`src/rtl/mbox_arb_pkg.sv`:
```
// mbox_arb_pkg
// Shared types and constants for the MBOX request arbiter slice.
//   state_t : sequencer states (IDLE, ISSUE, WAIT, DONE)
//   owner_t : owner encoding driven on the arbiter's owner output
//   ADR_W   : physical address width (bits 13..35)
//   WORD_W  : data word width (bits 0..35)
package mbox_arb_pkg;

  localparam int ADR_W  = 23;
  localparam int WORD_W = 36;

  typedef enum logic [1:0] {
    ST_IDLE  = 2'd0,
    ST_ISSUE = 2'd1,
    ST_WAIT  = 2'd2,
    ST_DONE  = 2'd3
  } state_t;

  typedef enum logic [1:0] {
    OWN_NONE  = 2'd0,
    OWN_SWEEP = 2'd1,
    OWN_EBOX  = 2'd2,
    OWN_CHAN  = 2'd3
  } owner_t;

endpackage

```
`src/rtl/mbox_arb_pick.sv`:
```
// mbox_arb_pick
// Combinational winner selection among the three MBOX requesters.
// Sweep always wins. Between EBOX and channel the choice is fixed priority
// (EBOX first) unless MBOX_ARB_RR_EN is defined, in which case the parent's
// round-robin pointer decides a tie.
// Ports:
//   sweepReq, eboxReq, chanReq : request inputs
//   rrChan                     : (MBOX_ARB_RR_EN only) 1 = channel favoured
//   win                        : selected owner, OWN_NONE if no request
module mbox_arb_pick
  import mbox_arb_pkg::*;
(
  input  logic   sweepReq,
  input  logic   eboxReq,
  input  logic   chanReq,
`ifdef MBOX_ARB_RR_EN
  input  logic   rrChan,
`endif
  output owner_t win
);

  always_comb begin
    win = OWN_NONE;
    if (sweepReq) begin
      win = OWN_SWEEP;
    end else if (eboxReq && chanReq) begin
`ifdef MBOX_ARB_RR_EN
      win = rrChan ? OWN_CHAN : OWN_EBOX;
`else
      win = OWN_EBOX;
`endif
    end else if (eboxReq) begin
      win = OWN_EBOX;
    end else if (chanReq) begin
      win = OWN_CHAN;
    end
  end

endmodule

```
`src/rtl/mbox_req_arb.sv`:
```
// mbox_req_arb
// Sequencer/arbiter for the single MBOX memory port. Grants one of sweep,
// EBOX or channel, drives the MBOX request handshake, waits for completion,
// then returns read data with a one-cycle done pulse to the owner. A request
// that sees no completion within TIMEOUT cycles is aborted with nxmErr.
// Optional feature macro: MBOX_ARB_RR_EN (EBOX/channel round-robin).
// Ports:
//   clk, reset                       : clock, async active-high reset
//   sweepReq/sweepAdr                : cache-sweep write-back request
//   ebox{Req,Read,Write,PSE,VMA,WData}: EBOX request
//   chan{Req,Read,Write,Adr,WData}   : channel request
//   mbox{Req,Read,Write,PSE,Adr,WData}: request to MBOX (registered)
//   mboxAck, mboxDone, mboxRData     : MBOX handshake/response
//   sweepDone, eboxDone, chanDone    : one-cycle completion pulses
//   rData                            : read data, valid with done
//   nxmErr                           : timeout pulse, coincident with done
//   owner                            : 0 none, 1 sweep, 2 ebox, 3 chan
module mbox_req_arb
  import mbox_arb_pkg::*;
#(
  parameter logic [7:0] TIMEOUT = 8'd255
) (
  input  logic              clk,
  input  logic              reset,
  input  logic              sweepReq,
  input  logic [ADR_W-1:0]  sweepAdr,
  input  logic              eboxReq,
  input  logic              eboxRead,
  input  logic              eboxWrite,
  input  logic              eboxPSE,
  input  logic [ADR_W-1:0]  eboxVMA,
  input  logic [WORD_W-1:0] eboxWData,
  input  logic              chanReq,
  input  logic              chanRead,
  input  logic              chanWrite,
  input  logic [ADR_W-1:0]  chanAdr,
  input  logic [WORD_W-1:0] chanWData,
  output logic              mboxReq,
  output logic              mboxRead,
  output logic              mboxWrite,
  output logic              mboxPSE,
  output logic [ADR_W-1:0]  mboxAdr,
  output logic [WORD_W-1:0] mboxWData,
  input  logic              mboxAck,
  input  logic              mboxDone,
  input  logic [WORD_W-1:0] mboxRData,
  output logic              sweepDone,
  output logic              eboxDone,
  output logic              chanDone,
  output logic [WORD_W-1:0] rData,
  output logic              nxmErr,
  output logic [1:0]        owner
);

  localparam logic [7:0] LAST = TIMEOUT - 8'd1;

  state_t     state;
  owner_t     ownerQ;
  owner_t     win;
  logic [7:0] cnt;
  logic       complete;
  logic       expire;

`ifdef MBOX_ARB_RR_EN
  logic rrChan;
`endif

  mbox_arb_pick u_pick (
    .sweepReq (sweepReq),
    .eboxReq  (eboxReq),
    .chanReq  (chanReq),
`ifdef MBOX_ARB_RR_EN
    .rrChan   (rrChan),
`endif
    .win      (win)
  );

  // Completion beats timeout when both land in the same cycle; the counter
  // reaching TIMEOUT on this cycle's increment is what triggers the abort.
  always_comb begin
    complete = ((state == ST_ISSUE) && mboxAck && mboxDone) ||
               ((state == ST_WAIT) && mboxDone);
    expire   = ((state == ST_ISSUE) || (state == ST_WAIT)) &&
               !complete && (cnt == LAST);
  end

  assign owner = ownerQ;

  always_ff @(posedge clk or posedge reset) begin
    if (reset) begin
      state     <= ST_IDLE;
      ownerQ    <= OWN_NONE;
      cnt       <= '0;
      mboxReq   <= 1'b0;
      mboxRead  <= 1'b0;
      mboxWrite <= 1'b0;
      mboxPSE   <= 1'b0;
      mboxAdr   <= '0;
      mboxWData <= '0;
      sweepDone <= 1'b0;
      eboxDone  <= 1'b0;
      chanDone  <= 1'b0;
      rData     <= '0;
      nxmErr    <= 1'b0;
`ifdef MBOX_ARB_RR_EN
      rrChan    <= 1'b0;
`endif
    end else begin
      sweepDone <= 1'b0;
      eboxDone  <= 1'b0;
      chanDone  <= 1'b0;
      nxmErr    <= 1'b0;
      case (state)
        ST_IDLE: begin
          if (win != OWN_NONE) begin
            ownerQ  <= win;
            state   <= ST_ISSUE;
            mboxReq <= 1'b1;
            cnt     <= '0;
            case (win)
              OWN_SWEEP: begin
                mboxAdr   <= sweepAdr;
                mboxRead  <= 1'b0;
                mboxWrite <= 1'b1;
                mboxPSE   <= 1'b0;
                mboxWData <= '0;
              end
              OWN_EBOX: begin
                mboxAdr   <= eboxVMA;
                mboxRead  <= eboxRead;
                mboxWrite <= eboxWrite;
                mboxPSE   <= eboxPSE;
                mboxWData <= eboxWData;
`ifdef MBOX_ARB_RR_EN
                rrChan    <= 1'b1;
`endif
              end
              default: begin
                mboxAdr   <= chanAdr;
                mboxRead  <= chanRead;
                mboxWrite <= chanWrite;
                mboxPSE   <= 1'b0;
                mboxWData <= chanWData;
`ifdef MBOX_ARB_RR_EN
                rrChan    <= 1'b0;
`endif
              end
            endcase
          end
        end
        ST_ISSUE, ST_WAIT: begin
          if (complete || expire) begin
            state     <= ST_DONE;
            mboxReq   <= 1'b0;
            rData     <= expire ? '0 : mboxRData;
            nxmErr    <= expire;
            sweepDone <= (ownerQ == OWN_SWEEP);
            eboxDone  <= (ownerQ == OWN_EBOX);
            chanDone  <= (ownerQ == OWN_CHAN);
          end else begin
            cnt <= cnt + 8'd1;
            if ((state == ST_ISSUE) && mboxAck) begin
              state   <= ST_WAIT;
              mboxReq <= 1'b0;
            end
          end
        end
        default: begin
          ownerQ <= OWN_NONE;
          state  <= ST_IDLE;
        end
      endcase
    end
  end

endmodule

```
`config.mk`:
```
export PLATFORM = asap7
export DESIGN_NAME = mbox_req_arb
export DESIGN_NICKNAME = d
export VERILOG_FILES = /design/src/rtl/mbox_arb_pkg.sv /design/src/rtl/mbox_arb_pick.sv /design/src/rtl/mbox_req_arb.sv
export SDC_FILE = /design/constraint.sdc
export NUM_CORES = 1
export LEC_CHECK = 0
export CAP_MARGIN = 20
export CORE_MARGIN = 3
export CORE_UTILIZATION = 48
export CORNER = TC
export CTS_CLUSTER_SIZE = 16
export DETAILED_ROUTE_END_ITERATION = 7
export DONT_BUFFER_PORTS = 1
export GPL_ROUTABILITY_DRIVEN = 0
export PLACE_DENSITY_LB_ADDON = 0.15
export RECOVER_POWER = 100
export SYNTH_ARGS = -nofsm -noshare
export SYNTH_HDL_FRONTEND = slang
export SYNTH_HIERARCHICAL = 1
export SYNTH_MINIMUM_KEEP_SIZE = 0
export SYNTH_SLANG_ARGS = --single-unit
```
`constraint.sdc`:
```
# times in ps, capacitances in fF
create_clock -name clk -period 925 [get_ports clk]
set_input_delay 185 -clock clk [delete_from_list [all_inputs] [get_ports clk]]
set_output_delay 185 -clock clk [all_outputs]
set_load 0.5 [all_outputs]
```
=== Word level (Yosys, flattened, before mapping) ===
Cells that the tools add are included.

* Word-level logic and storage cells: 78
* Register bits: 115

* Multiplexer cells: 31
* Add/subtract/negate cells: 1
* Equal/unequal tests: 11
* Bitwise gates (word level): 1
* Reductions and logical operators: 20

{| class="wikitable"
|+ Operators by type and width
! kind !! number
|-
| one-hot mux 36 bit (2 select lines) || 1
|-
| one-hot mux 23 bit (2 select lines) || 1
|-
| two-way mux 36 bit || 1
|-
| two-way mux 2 bit || 8
|-
| two-way mux 8 bit || 2
|-
| one-hot mux 8 bit (2 select lines) || 1
|-
| two-way mux 1 bit || 12
|-
| adder 8 x 1 -> 8 bit, second input constant || 1
|-
| equality test 2 bit, second input constant || 4
|-
| equality test 8 bit, second input constant || 1
|-
| one-hot mux 2 bit (2 select lines) || 2
|-
| AND reduction 2 bit || 4
|-
| equality test 2 x 1 -> 1 bit, second input constant || 3
|-
| logical AND 1 bit || 6
|-
| one-hot mux 1 bit (2 select lines) || 3
|-
| AND reduction 3 bit || 2
|-
| inequality test 2 bit, second input constant || 2
|-
| nonzero test 2 bit || 2
|-
| logical OR 1 bit || 3
|-
| inequality test 3 bit, second input constant || 1
|-
| logical NOT 2 bit || 1
|-
| OR reduction 2 bit || 1
|-
| logical NOT 1 bit || 1
|-
| NOT 1 bit || 1
|}

=== Logic depth before layout (Yosys ltp) ===
Gate-level depths: netlist (run 1).

* Word-level depth: 10
* Mapped depth: 9

=== By module ===
Netlist (run 1), hierarchy kept.

{| class="wikitable"
|+ Modules (own cells, without submodules)
! module !! instances !! cells an instance !! area an instance (µm²)
|-
| mbox_req_arb || 1 || 565 || 84.170
|-
| mbox_arb_pick || 1 || 4 || 0.306
|}

=== Least setup slack after synthesis (run 1) ===
Ideal clock, no wire load.

* Path type: input -> register
* Start point: in sweepReq
* End point: reg cnt[3]
* Data arrival time: 412.2 ps
* Buffers on the path: 2
* Cell stages on the path: 9
* Setup slack: 493.0 ps
* Required time: 905.1 ps
* Path through: INVx1 OA21x2 BUFx2 NOR2x1 AO32x1 OR3x1 BUFx2 OAI21x1 OA211x2

* Cells in the longest elaborated chain, start to end: 4

{| class="wikitable"
|+ RTL lines
! item !! line !! text
|-
| start: declaration || mbox_req_arb.sv:25 || <nowiki>input logic sweepReq,</nowiki>
|-
| two-way mux 2 bit || mbox_arb_pick.sv:24 || <nowiki>if (sweepReq) begin</nowiki>
|-
| named net win[1] || mbox_req_arb.sv:59 || <nowiki>owner_t win;</nowiki>
|-
| nonzero test 2 bit || mbox_req_arb.sv:115 || <nowiki>if (win != OWN_NONE) begin</nowiki>
|-
| inequality test 2 bit (no line) || n/a ||
|-
| AND reduction 3 bit (no line) || n/a ||
|-
| end signal: assignment || mbox_req_arb.sv:161 || <nowiki>cnt <= cnt + 8'd1;</nowiki>
|-
| end: declaration || mbox_req_arb.sv:60 || <nowiki>logic [7:0] cnt;</nowiki>
|}

The timed path passes the listed nets, and every way through them passes these cells.
A chain may end at the register's enable or synchronous reset.

=== Worst setup path in the final report (run 1) ===
* Start point: in eboxReq
* End point: reg mboxWData[11]

* Cells in the longest elaborated chain, start to end: 5

{| class="wikitable"
|+ RTL lines
! item !! line !! text
|-
| start: declaration || mbox_req_arb.sv:27 || <nowiki>input logic eboxReq,</nowiki>
|-
| two-way mux 2 bit / logical AND 1 bit (equally long branches) || mbox_arb_pick.sv:32, mbox_arb_pick.sv:26 ||
|-
| two-way mux 2 bit * || mbox_arb_pick.sv:26 || <nowiki>end else if (eboxReq && chanReq) begin</nowiki>
|-
| two-way mux 2 bit * || mbox_arb_pick.sv:24 ||
|-
| named net win[0] || mbox_req_arb.sv:59 ||
|-
| equality test 2 bit (tied with other cells) || mbox_req_arb.sv:120 || <nowiki>case (win)</nowiki>
|-
| one-hot mux 36 bit (2 select lines) / AND reduction 2 bit (equally long branches) || n/a ||
|-
| end signal: assignment || mbox_req_arb.sv:133 || <nowiki>mboxWData <= eboxWData;</nowiki>
|-
| end signal: assignment || mbox_req_arb.sv:143 || <nowiki>mboxWData <= chanWData;</nowiki>
|-
| end: declaration || mbox_req_arb.sv:43 || <nowiki>output logic [WORD_W-1:0] mboxWData,</nowiki>
|}

Mark *: on every way through the listed nets, which the timed path passes. The rest lies on a longest branch.

==> results by group, run 1 <==
STA
  • Number of setup violations in the final report: 0
  • Period Utilization, post-route: about three fifths
  • Minimum setup slack in the final design: 374 ps
  • Clock skew: 4.46 ps
  • Slew @ Worst Pin: 522 ps
  • Slew Viols, Final: 64
  • Final Hold Fails: 0
  • TNS Setup: 0 ps
  • Worst-case headroom to the max-slew limit: -63.0%
  • Tmin final: approximately 550 ps
  • Setup repair after global routing missed its margin: false
  • FMAX: 1810 MHz

Global routing
  • Remaining global-route overflow: 0
  • Number of global-route vias before repair: 5614
  • First-pass GRT wire length: about 3.6 mm
  • Pin count of the biggest net entering global routing: 64
  • Total global routing track utilization: 7.99%

CTS
  • Clk slew on worst S/H paths: 13 ps
  • TritonCTS Sinks: 115
  • Clock tree root driver cell: BUFx4
  • Clock latency on the worst-skew pair: a little over 80 ps
  • Clock Tree Buf Depth: 2
  • Maximum level of the CTS H-tree: 4
  • Cells resized by post-CTS repair: 0
  • # Post-CTS Setup Buffers: 0
  • Inserted Clock Buffers: 17
  • Clock tree from TritonCTS: built
  • Number of hold buffers added after cts: 0

Route
  • Routed WL per cell: between 3 and 4 um
  • Routed wire length: 2.56 mm
  • Drt first-iter violations: between 200 and 300
  • Detailed-routed wire length on M4: approximately 580 um
  • Vias: 6020
  • Post-detailed-route via-to-cell ratio: approximately 7.9
  • M2 layer wirelength in the final routing: about 640 um
  • DRC violations left: 0
  • Final ANT Viol Nets: 0
  • DR pass1 iterations: 4
  • Detail Route M3 WL: slightly below 1 mm

Worst setup path
  • Crit path arrival time: 620 ps
  • Worst setup SP type: input port
  • Crit-path max FO: 49
  • CP Cell Sequence: INVx1 -> AO21x1 -> NOR2x1 -> OR3x1 -> BUFx2 -> AO221x1 -> OA21x2
  • Slowest cell on crit path: AO21x1
  • Endpoint class of the critical path: register
  • Setup crit start: eboxReq
  • Critical Path Max Stage Delay: 97 ps
  • Crit path required time: 994 ps
  • Reg2Reg Launch Point: state[1]
  • Kind of critical path: input port to register

Cells and area
  • Layout overhead on the synthesized area: 10.6%
  • Final net count: 846
  • Antenna cell count: 0
  • Share of layout cells above drive strength 1: 18.7%

Floorplanning
  • Starting Density: 49.3%
  • Core region area: 171 um2
  • Die Span X: 19.3 um
  • Number of standard-cell rows in the floorplan: between 40 and 50
  • Chip Height: 19.3 um
  • Number of I/O pins: 294
  • Die Outline Area: 371 um2

Power
  • Internal power contribution: 0.448 mW
  • Power share of the clock group: roughly a quarter
  • Reported net switching power: 0.220 mW
  • Power density of the placed cells: 7140 mW/mm2
  • Max IR drop VDD: around 1700 uV
  • Pleak: 55.7 nW
  • Portion of total power attributed to sequential cells: 40.2%
  • Relative contribution of combinational cells to total power: roughly 34%
  • Sw frac: 32.9%

Run status
  • Run status: finished with violations
  • Failing checks: max-capacitance violations, max-slew violations

Synth
  • Largest cells by area after synthesis: DFFASRHQNx1 (52%), AO221x1 (6.4%), INVx1 (5.9%), AO21x1 (5.6%), OA21x2 (5.3%)
  • Number of warnings issued by yosys: 33
  • Area of the mapped netlist: roughly 84 um2
  • Share of the synthesized area in the top cell type: 51.6%
  • Synth unique cells: 31
  • Avg Cell Area, Syn: 0.148 um2
  • Yosys reg bits: 115
  • Cell taking the most area after synthesis: DFFASRHQNx1
  • Cells after Synth: 569
  • Sequential share of the synthesized area: approximately 52%

Place
  • Quantity of I/O buffers inserted on ports: 0
  • Worst Setup Slack post-DPL: 361 ps
  • Detailed placer's ending HPWL: around 2.0 mm

Hold path
  • Worst hold-check path type: register to register
  • Worst Min Path Start: owner[1]

Flow run
  • Count of maximum capacitance violations: 1
[cell type report]
class	count	area [um2]
Inverter	115	5.03
Tap cell	96	2.80
Clock inverter	5	0.408
Clock buffer	27	4.96
Sequential cell	115	43.6
Multi-Input combinational cell	291	31.4
Tie cell	115	5.03
Timing Repair Buffer	2	0.146
Fill cell	958	78.0
[metal layers]
| layer | track usage, % | part of all wire, % | vias up |
|---|---|---|---|
| M7 | 0 | 0 | - |
| M6 | 0 | 0 | 0 |
| M5 | 6.69 | 14 | 2 |
| M4 | 8.87 | 23 | 199 |
| M3 | 12.8 | 38 | 569 |
| M2 | 12.3 | 25 | 3212 |
| M1 | - | - | 2038 |
[state kept, by name (all words and copies together) (netlist names)]
| register | count |
|---|---|
| mboxWData | 36 |
| rData | 36 |
| mboxAdr | 23 |
| cnt | 8 |
| owner | 2 |
| state | 2 |
| chanDone | 1 |
| eboxDone | 1 |
| mboxPSE | 1 |
| mboxRead | 1 |
| mboxReq | 1 |
| mboxWrite | 1 |
| nxmErr | 1 |
| sweepDone | 1 |
[cell usage after synthesis]
master,instances
DFFASRHQNx1,115
INVx1,114
AO21x1,54
OA21x2,44
BUFx2,42
AO221x1,37
AND2x2,28
AND3x1,28
AO32x1,24
AO22x2,20
AO22x1,16
OAI21x1,8
OA211x2,7
NAND2x1,5
OR3x1,5
BUFx12f,3
OR4x1,3
NOR2x1,2
OR2x2,2
AND2x4,1
AND4x1,1
AO21x2,1
AOI211x1,1
AOI21x1,1
AOI22x1,1
BUFx3,1
BUFx6f,1
INVx2,1
TIEHIx1,1
XNOR2x2,1
XOR2x2,1
[power groups by stage]
stage          clock network, mW  logic, mW  registers, mW
3_5_place_dp                   0      0.235          0.271
5_1_grt                    0.178      0.243          0.272
4_1_cts                    0.173      0.237          0.269
6_report                   0.171      0.228          0.269
3_3_place_gp                   0      0.232          0.270
2_1_floorplan                  0      0.225          0.259
[final timing paths]
check                                 to  slack (ps)  depth (start not counted)
max                        mboxWData[11]         374                          7
min                            sweepDone          58                          1
max reg2reg                mboxWData[11]         434                          5
min reg2reg                    sweepDone          58                          1
max in group asynchronous    mboxAdr[18]         432                          2
min in group asynchronous   mboxWData[0]         229                          1
[layout by cell type (no fill, tap or decap), drive strengths merged]
cell type	instances
AO21	55
OR3	5
AO221	37
INV	120
OA21	44
BUF	29
OR2	2
AOI211	1
TIEHI	115
OR4	3
OAI21	8
NAND2	5
AND2	29
AOI21	1
NOR2	2
OA211	7
AOI22	1
AO22	36
XNOR2	1
AND3	28
AO32	24
AND4	1
DFFASRHQN	115
XOR2	1
[critical path, delay by kind of cell]
kind | cells | cell delay (ps)
AO/OA/AOI/OAI | 3 | 168
AND/OR/NAND/NOR | 2 | 141
buffers and inverters | 2 | 97
[through the flow]
stage | std cells | utilization (%) | power (mW) | hold slack, ps | instance area [um2]
after floorplan | 683 | - | 0.484 | 60.4 | 89.5
after global placement | 734 | 51.5 | 0.502 | 61.2 | 88.4
after detailed placement | 734 | 51.5 | 0.506 | 61.3 | 88.4
after CTS | 766 | 54.7 | 0.678 | 58.1 | 93.7
after global routing | 766 | 54.5 | 0.693 | 59.7 | 93.4
final | 766 | 54.5 | 0.667 | 57.7 | 93.4
[cells by family (layout without fill, tap and decap cells)]
logic type | Yosys count | in the layout | share of synthesized area, %
other | 1 | 115 | 0.0518
flip-flops | 115 | 115 | 51.6
buffers and inverters | 162 | 149 | 10.8
AND/OR/NAND/NOR | 75 | 75 | 7.90
AO/OA/AOI/OAI | 214 | 214 | 29.3
XOR/XNOR | 2 | 2 | 0.380
Note: power is estimated with default switching activity, not from simulation.
==> inputs of run 2 (changes only) <==
==> constraint.sdc (replaced) <==
# times in ps, capacitances in fF
create_clock -name clk -period 530 [get_ports clk]
set_input_delay 106 -clock clk [delete_from_list [all_inputs] [get_ports clk]]
set_output_delay 106 -clock clk [all_outputs]
set_load 0.5 [all_outputs]
==> run 2 against run 1 <==
  * The flow finishes with violations (max-slew violations)
  * Sequential share of layout area fell by 0.087 points
  * Worst hold slack worse by 29 ps
  * Global-route usage shrank 0.13 points
  * Setup slack got worse by 230 ps
  * First-iteration DRC count shrank 41%
  * Clock skew up 0.16 ps
  * Largest cell class unchanged
  * Largest power group unchanged
  * Total power up 73%
  * Die area stayed put
  * Utilization grew 0.10 points
  * Sequential power is 69% higher
  * Flip-flop and latch count did not move
==> results by group, run 2 (synthesis results as in run 1) <==
Cells and area
  • Share of layout cells above drive strength 1: 19.7%
  • Layout overhead on the synthesized area: 10.8%
  • Registers with the highest flip-flop counts: mboxWData: 36 flops, rData: 36 flops, mboxAdr: 23 flops
  • Commonest cells after routing, fill and taps aside: DFFASRHQNx1 (115), TIEHIx1 (115), INVx1 (114), AO21x1 (55), OA21x2 (44)
  • Final net count: 852
  • Finished Core Util: 54.6%
  • Fillcell total: 928
  • Multi-input logic area: 31.5 um2
  • Antenna cell count: 0
  • Area occupied by registers: 43.6 um2

Global routing
  • Number of global-route vias before repair: 5473
  • First-pass GRT wire length: 3.48 mm
  • Remaining global-route overflow: 0
  • Total global routing track utilization: under 10%
  • Pin count of the biggest net entering global routing: 75

Floorplanning
  • Die Span X: just under 20 um
  • Starting Density: about half
  • Number of I/O pins: 294
  • Core region area: 171 um2
  • Die Outline Area: 371 um2
  • Chip Height: slightly below 20 um
  • Number of standard-cell rows in the floorplan: 48

Run status
  • Run status: finished with violations
  • Failing checks: max-slew violations

Worst setup path
  • Crit path arrival time: 449 ps
  • Setup crit start: state[0]
  • Crit-path max FO: 37
  • Slack of the worst reg-to-reg path: 142 ps
  • Worst setup SP type: register
  • Kind of critical path: register to register
  • R2r endpoint: mboxWData[3]
  • Crit path required time: 591 ps
  • Endpoint class of the critical path: register
  • Reg2Reg Launch Point: state[0]
  • Destination of the critical timing path: mboxWData[3]
  • R2R cell count: 5

Hold path
  • Worst Hold Path Cells: 1
  • Worst hold-check path type: input port to register

Place
  • Detailed placer's ending HPWL: 2.04 mm
  • Quantity of I/O buffers inserted on ports: 0

Power
  • Pleak: 55.9 nW
  • Max IR drop VDD: 3170 uV
  • Power density of the placed cells: 12300 mW/mm2

Route
  • Routed wire length: between 2 and 3 mm
  • DRC violations left: 0
  • Routed WL per cell: between 3 and 4 um
  • Drt first-iter violations: 175
  • Vias: 5985
  • Detailed-routed wire length on M4: approximately 570 um
  • DR pass1 iterations: 4
  • M2 layer wirelength in the final routing: 645 um
  • Detail Route M3 WL: 975 um
  • Top sig layer: M5
  • Post-detailed-route via-to-cell ratio: 7.77
  • Final ANT Viol Nets: 0

CTS
  • Clock latency on the worst-skew pair: just over 80 ps
  • Cells resized by post-CTS repair: 0
  • Clock Tree Buf Depth: 2
  • Maximum level of the CTS H-tree: 4
  • Number of hold buffers added after cts: 0
  • Clock tree from TritonCTS: built
  • Inserted Clock Buffers: 17
  • Clk slew on worst S/H paths: 15 ps
  • # Post-CTS Setup Buffers: 0
  • Clock tree root driver cell: BUFx4
  • TritonCTS Sinks: 115

STA
  • Period Utilization, post-route: between 70% and 80%
  • Setup repair after global routing missed its margin: false
  • Tmin final: 388 ps
  • TNS Setup: 0 ps
  • Final Hold Fails: 0
  • Slew Viols, Final: 39
  • Slew @ Worst Pin: 324 ps
  • Clock skew: 4.62 ps
  • Number of setup violations in the final report: 0
  • Worst-case hold slack: 28.3 ps
  • FMAX: 2580 MHz
  • Worst-case headroom to the max-slew limit: -1.18%

Flow run
  • Count of maximum capacitance violations: 0
## run 2: cell types whose count changed in the layout (fill, tap and decap cells not counted), moves of 2 or more
cell,change
AO22x1,-3
AO22x2,+3
BUFx2,+3
BUFx3,+2
INVx4,+2
## run 2: final cells by class
cell class	instances	share of cell area, %
Timing Repair Buffer	8	0.654
Tap cell	96	2.99
Tie cell	115	5.37
Clock buffer	24	4.81
Sequential cell	115	46.6
Inverter	115	5.39
Multi-Input combinational cell	291	33.7
Clock inverter	6	0.545
## run 2: report_power, final
part | switching (mW) | leakage [nW] | internal, mW
combinational | 0.237 | 28.8 | 0.178
clock | 0.106 | 7.22 | 0.178
sequential | 0.0402 | 19.9 | 0.414
## run 2: how the worst min path moves through the flow
| stage | from | end |
|---|---|---|
| floorplan | owner[1] | sweepDone |
| global placement | owner[1] | sweepDone |
| detailed placement | owner[0] | eboxDone |
| CTS | mboxRData[14] | rData[14] |
| global route | mboxRData[16] | rData[16] |
| finish | mboxRData[5] | rData[5] |
## run 2: stage by stage
stage / instances / setup slack (ps) / area [um2] / power, mW
2_1_floorplan: 683 / 116 / 89.5 / 0.845
3_3_place_gp: 739 / 134 / 88.9 / 0.881
3_5_place_dp: 739 / 131 / 88.9 / 0.887
4_1_cts: 769 / 166 / 93.9 / 1.17
5_1_grt: 770 / 120 / 93.6 / 1.20
6_report: 770 / 142 / 93.6 / 1.15
## run 2: worst max-delay path, cell delays in order (launching register included)
cell,delay (ps)
DFFASRHQNx1,81
BUFx2,55
AND2x2,41
NAND2x1,86
AO221x1,59
OA21x2,23
## run 2: routing by layer
layer	track usage, %	vias up
M7	0	-
M6	0	0
M5	6.38	0
M4	9.00	200
M3	12.6	552
M2	12.0	3185
M1	-	2048
==> inputs of run 3 (changes only) <==
--- a/config.mk
+++ b/config.mk
@@ -5,6 +5,7 @@
 export SDC_FILE = /design/constraint.sdc
 export NUM_CORES = 1
 export LEC_CHECK = 0
+export ABC_AREA = 1
 export CAP_MARGIN = 20
 export CORE_MARGIN = 3
 export CORE_UTILIZATION = 48
==> constraint.sdc (replaced) <==
# times in ps, capacitances in fF
create_clock -name clk -period 390 [get_ports clk]
set_input_delay 78 -clock clk [delete_from_list [all_inputs] [get_ports clk]]
set_output_delay 78 -clock clk [all_outputs]
set_load 0.5 [all_outputs]
==> run 3 against run 2 <==
  * Largest cell class unchanged
  * The flow finishes with violations (max-capacitance violations, max-slew violations)
  * Critical endpoint is now mboxWData[22]
  * Clock power grew 37%
  * Final cell count grew 12%
  * Largest power group unchanged
  * Die area grew 2.2%
  * Via count grew 2.6%
  * Final area grew 8.1%
  * Maximum frequency grew 14%
==> results by group, run 3 <==
Synth
  • Synth unique cells: 29
  • Share of the synthesized area in the top cell type: 50.0%
  • Top FF cell, synth: DFFASRHQNx1
  • Avg Cell Area, Syn: 0.143 um2
  • Sequential share of the synthesized area: 50.0%
  • Dominant cell by count in the synthesized netlist: INVx1
  • Synth cell count leaders: INVx1 (125), DFFASRHQNx1 (115), AO21x1 (81)
  • Yosys reg bits: 115
  • Area of the mapped netlist: between 80 and 90 um2
  • Async S/R FF share, synth: 100%
  • Largest cells by area after synthesis: DFFASRHQNx1 (50%), AO22x1 (12%), AO21x1 (8.1%), NOR2x1 (7.8%), INVx1 (6.3%)
  • Cells after Synth: 611
  • Cell taking the most area after synthesis: DFFASRHQNx1
  • Number of warnings issued by yosys: 33

CTS
  • # Post-CTS Setup Buffers: 0
  • Clock tree root driver cell: BUFx4
  • Inserted Clock Buffers: 17
  • TritonCTS Sinks: ~120
  • Clk slew on worst S/H paths: around 16 ps
  • Clock latency on the worst-skew pair: a little over 80 ps
  • Maximum level of the CTS H-tree: 4
  • Clock Tree Buf Depth: 2
  • Clock tree from TritonCTS: built

Route
  • Post-detailed-route via-to-cell ratio: 7.10
  • Vias: 6143
  • DR pass1 iterations: 4
  • Routed wire length: 2.56 mm
  • Final ANT Viol Nets: 0
  • Routed WL per cell: just under 3 um
  • DRC violations left: 0
  • Drt first-iter violations: 194

Global routing
  • Number of global-route vias before repair: 5757
  • First-pass GRT wire length: 3.63 mm
  • Pin count of the biggest net entering global routing: between 60 and 70
  • M2 Track Usage GR: 13.9%
  • M4 track demand over resource: 6.95%
  • M3 usage in global routing: ~12%
  • Total global routing track utilization: 7.86%
  • Remaining global-route overflow: 0
  • GRT Max-Usage Layer: M2

Cells and area
  • Final net count: roughly 940
  • Commonest cells after routing, fill and taps aside: INVx1 (125), DFFASRHQNx1 (115), TIEHIx1 (115), AO22x1 (83), AO21x1 (81)
  • Most common cell after layout, fill and taps aside: INVx1
  • Registers with the highest flip-flop counts: mboxWData: 36 flops, rData: 36 flops, mboxAdr: 23 flops
  • Fillcell total: 948
  • Layout overhead on the synthesized area: 15.9%
  • Antenna cell count: 0
  • Share of layout cells above drive strength 1: 15.0%

Floorplanning
  • Die Span X: roughly 19 um
  • Starting Density: 49.0%
  • Number of I/O pins: about 290
  • Number of standard-cell rows in the floorplan: 49
  • Chip Height: 19.5 um
  • Core region area: 178 um2
  • Die Outline Area: 379 um2

Worst setup path
  • Dominant delay contributor by cell family on the critical path: buffers and inverters
  • Critical Path Max Stage Delay: between 90 and 100 ps
  • Crit-path max FO: 61
  • Crit path arrival time: 413 ps
  • Crit-path most repeated cell: NOR2x1
  • Worst setup SP type: register
  • Slowest cell on crit path: DFFASRHQNx1
  • CP Cell Sequence: AND2x2 -> INVx1 -> NOR2x1 -> BUFx3 -> NOR2x1 -> AO21x1
  • Crit path required time: approximately 460 ps
  • Endpoint class of the critical path: register
  • Kind of critical path: register to register
  • Count of buffer and inverter cells on the critical path: 2

STA
  • TNS Setup: 0 ps
  • Setup repair after global routing missed its margin: false
  • Slew Viols, Final: 52
  • Final Hold Fails: 0
  • Worst-case headroom to the max-slew limit: -39.3%
  • FMAX: 2950 MHz
  • Tmin final: 339 ps
  • Period Utilization, post-route: 87.0%
  • Slew @ Worst Pin: 446 ps
  • Number of setup violations in the final report: 0
  • Clock skew: 5.55 ps

Place
  • Detailed placer's ending HPWL: 2.08 mm
  • Quantity of I/O buffers inserted on ports: 0

Power
  • Max IR drop VDD: 3920 uV
  • Pleak: between 50 and 60 nW
  • Power density of the placed cells: between 15000 and 20000 mW/mm2
  • Total Power Consumption: 1.61 mW

Hold path
  • Worst hold-check path type: input port to register

Run status
  • Run status: finished with violations
  • Failing checks: max-capacitance violations, max-slew violations

Flow run
  • Count of maximum capacitance violations: 1
-- run 3: what timing repair did --
item / in CTS / in global routing
endpoints found under the hold margin: 37 / 0
hold buffers: 37 / 0
gates resized for setup: 0 / 0
-- run 3: metrics by stage --
step                worst slack [ps]  utilization, %  std cells  hold slack (ps)  cell area (um2)
finish                          50.8            56.9        865             16.1              101
global route                    32.5            56.9        865             9.06              101
CTS                             66.2            57.1        865             7.62              102
detailed placement              66.3            52.4        796             67.1             93.2
global placement                73.9            52.4        796             65.1             93.2
floorplan                       4.25               -        725             61.8             92.2
-- run 3: power breakdown --
group	total, mW	internal [mW]	leakage (nW)	switching [mW]
sequential	0.620	0.532	19.0	0.0877
combinational	0.598	0.245	31.9	0.353
clock	0.388	0.212	7.19	0.176
total	1.61	0.989	58.1	0.616
-- run 3: routing by layer --
| metal | vias up | routed length (um) |
|---|---|---|
| M2 | 3258 | 765 |
| M3 | 535 | 962 |
| M4 | 178 | 478 |
| M6 | 0 | 0 |
| M1 | 2172 | - |
| M5 | 0 | 352 |
| M7 | - | 0 |
-- run 3: kinds of logic (layout without fill, tap and decap cells) --
kind of cell / count (synthesis) / count (layout) / synth area share [%]
AO/OA/AOI/OAI: 204 / 204 / 26.6
XOR/XNOR: 3 / 3 / 0.552
buffers and inverters: 166 / 208 / 10.0
flip-flops: 115 / 115 / 50.0
other: 1 / 115 / 0.0501
AND/OR/NAND/NOR: 122 / 122 / 12.8
-- run 3: area by class of cell --
class | count | area (um2) | area share (%)
inverter | 129 | 5.74 | 5.68
tie | 115 | 5.03 | 4.97
multi-input combinational | 329 | 34.7 | 34.3
clock inverter | 14 | 2.11 | 2.09
tap | 98 | 2.86 | 2.83
timing repair buffer | 47 | 3.57 | 3.53
sequential | 115 | 43.6 | 43.1
clock buffer | 18 | 3.57 | 3.53
-- run 3: final timing paths --
path / from / end / slack (ps) / cells after the start
min in group asynchronous: reset / rData[20] / 89 / 1
min: mboxRData[12] / rData[12] / 16 / 2
max: state[1] / mboxWData[22] / 51 / 6
min reg2reg: owner[0] / eboxDone / 61 / 1
max reg2reg: state[1] / mboxWData[22] / 51 / 6
max in group asynchronous: reset / rData[14] / 83 / 2
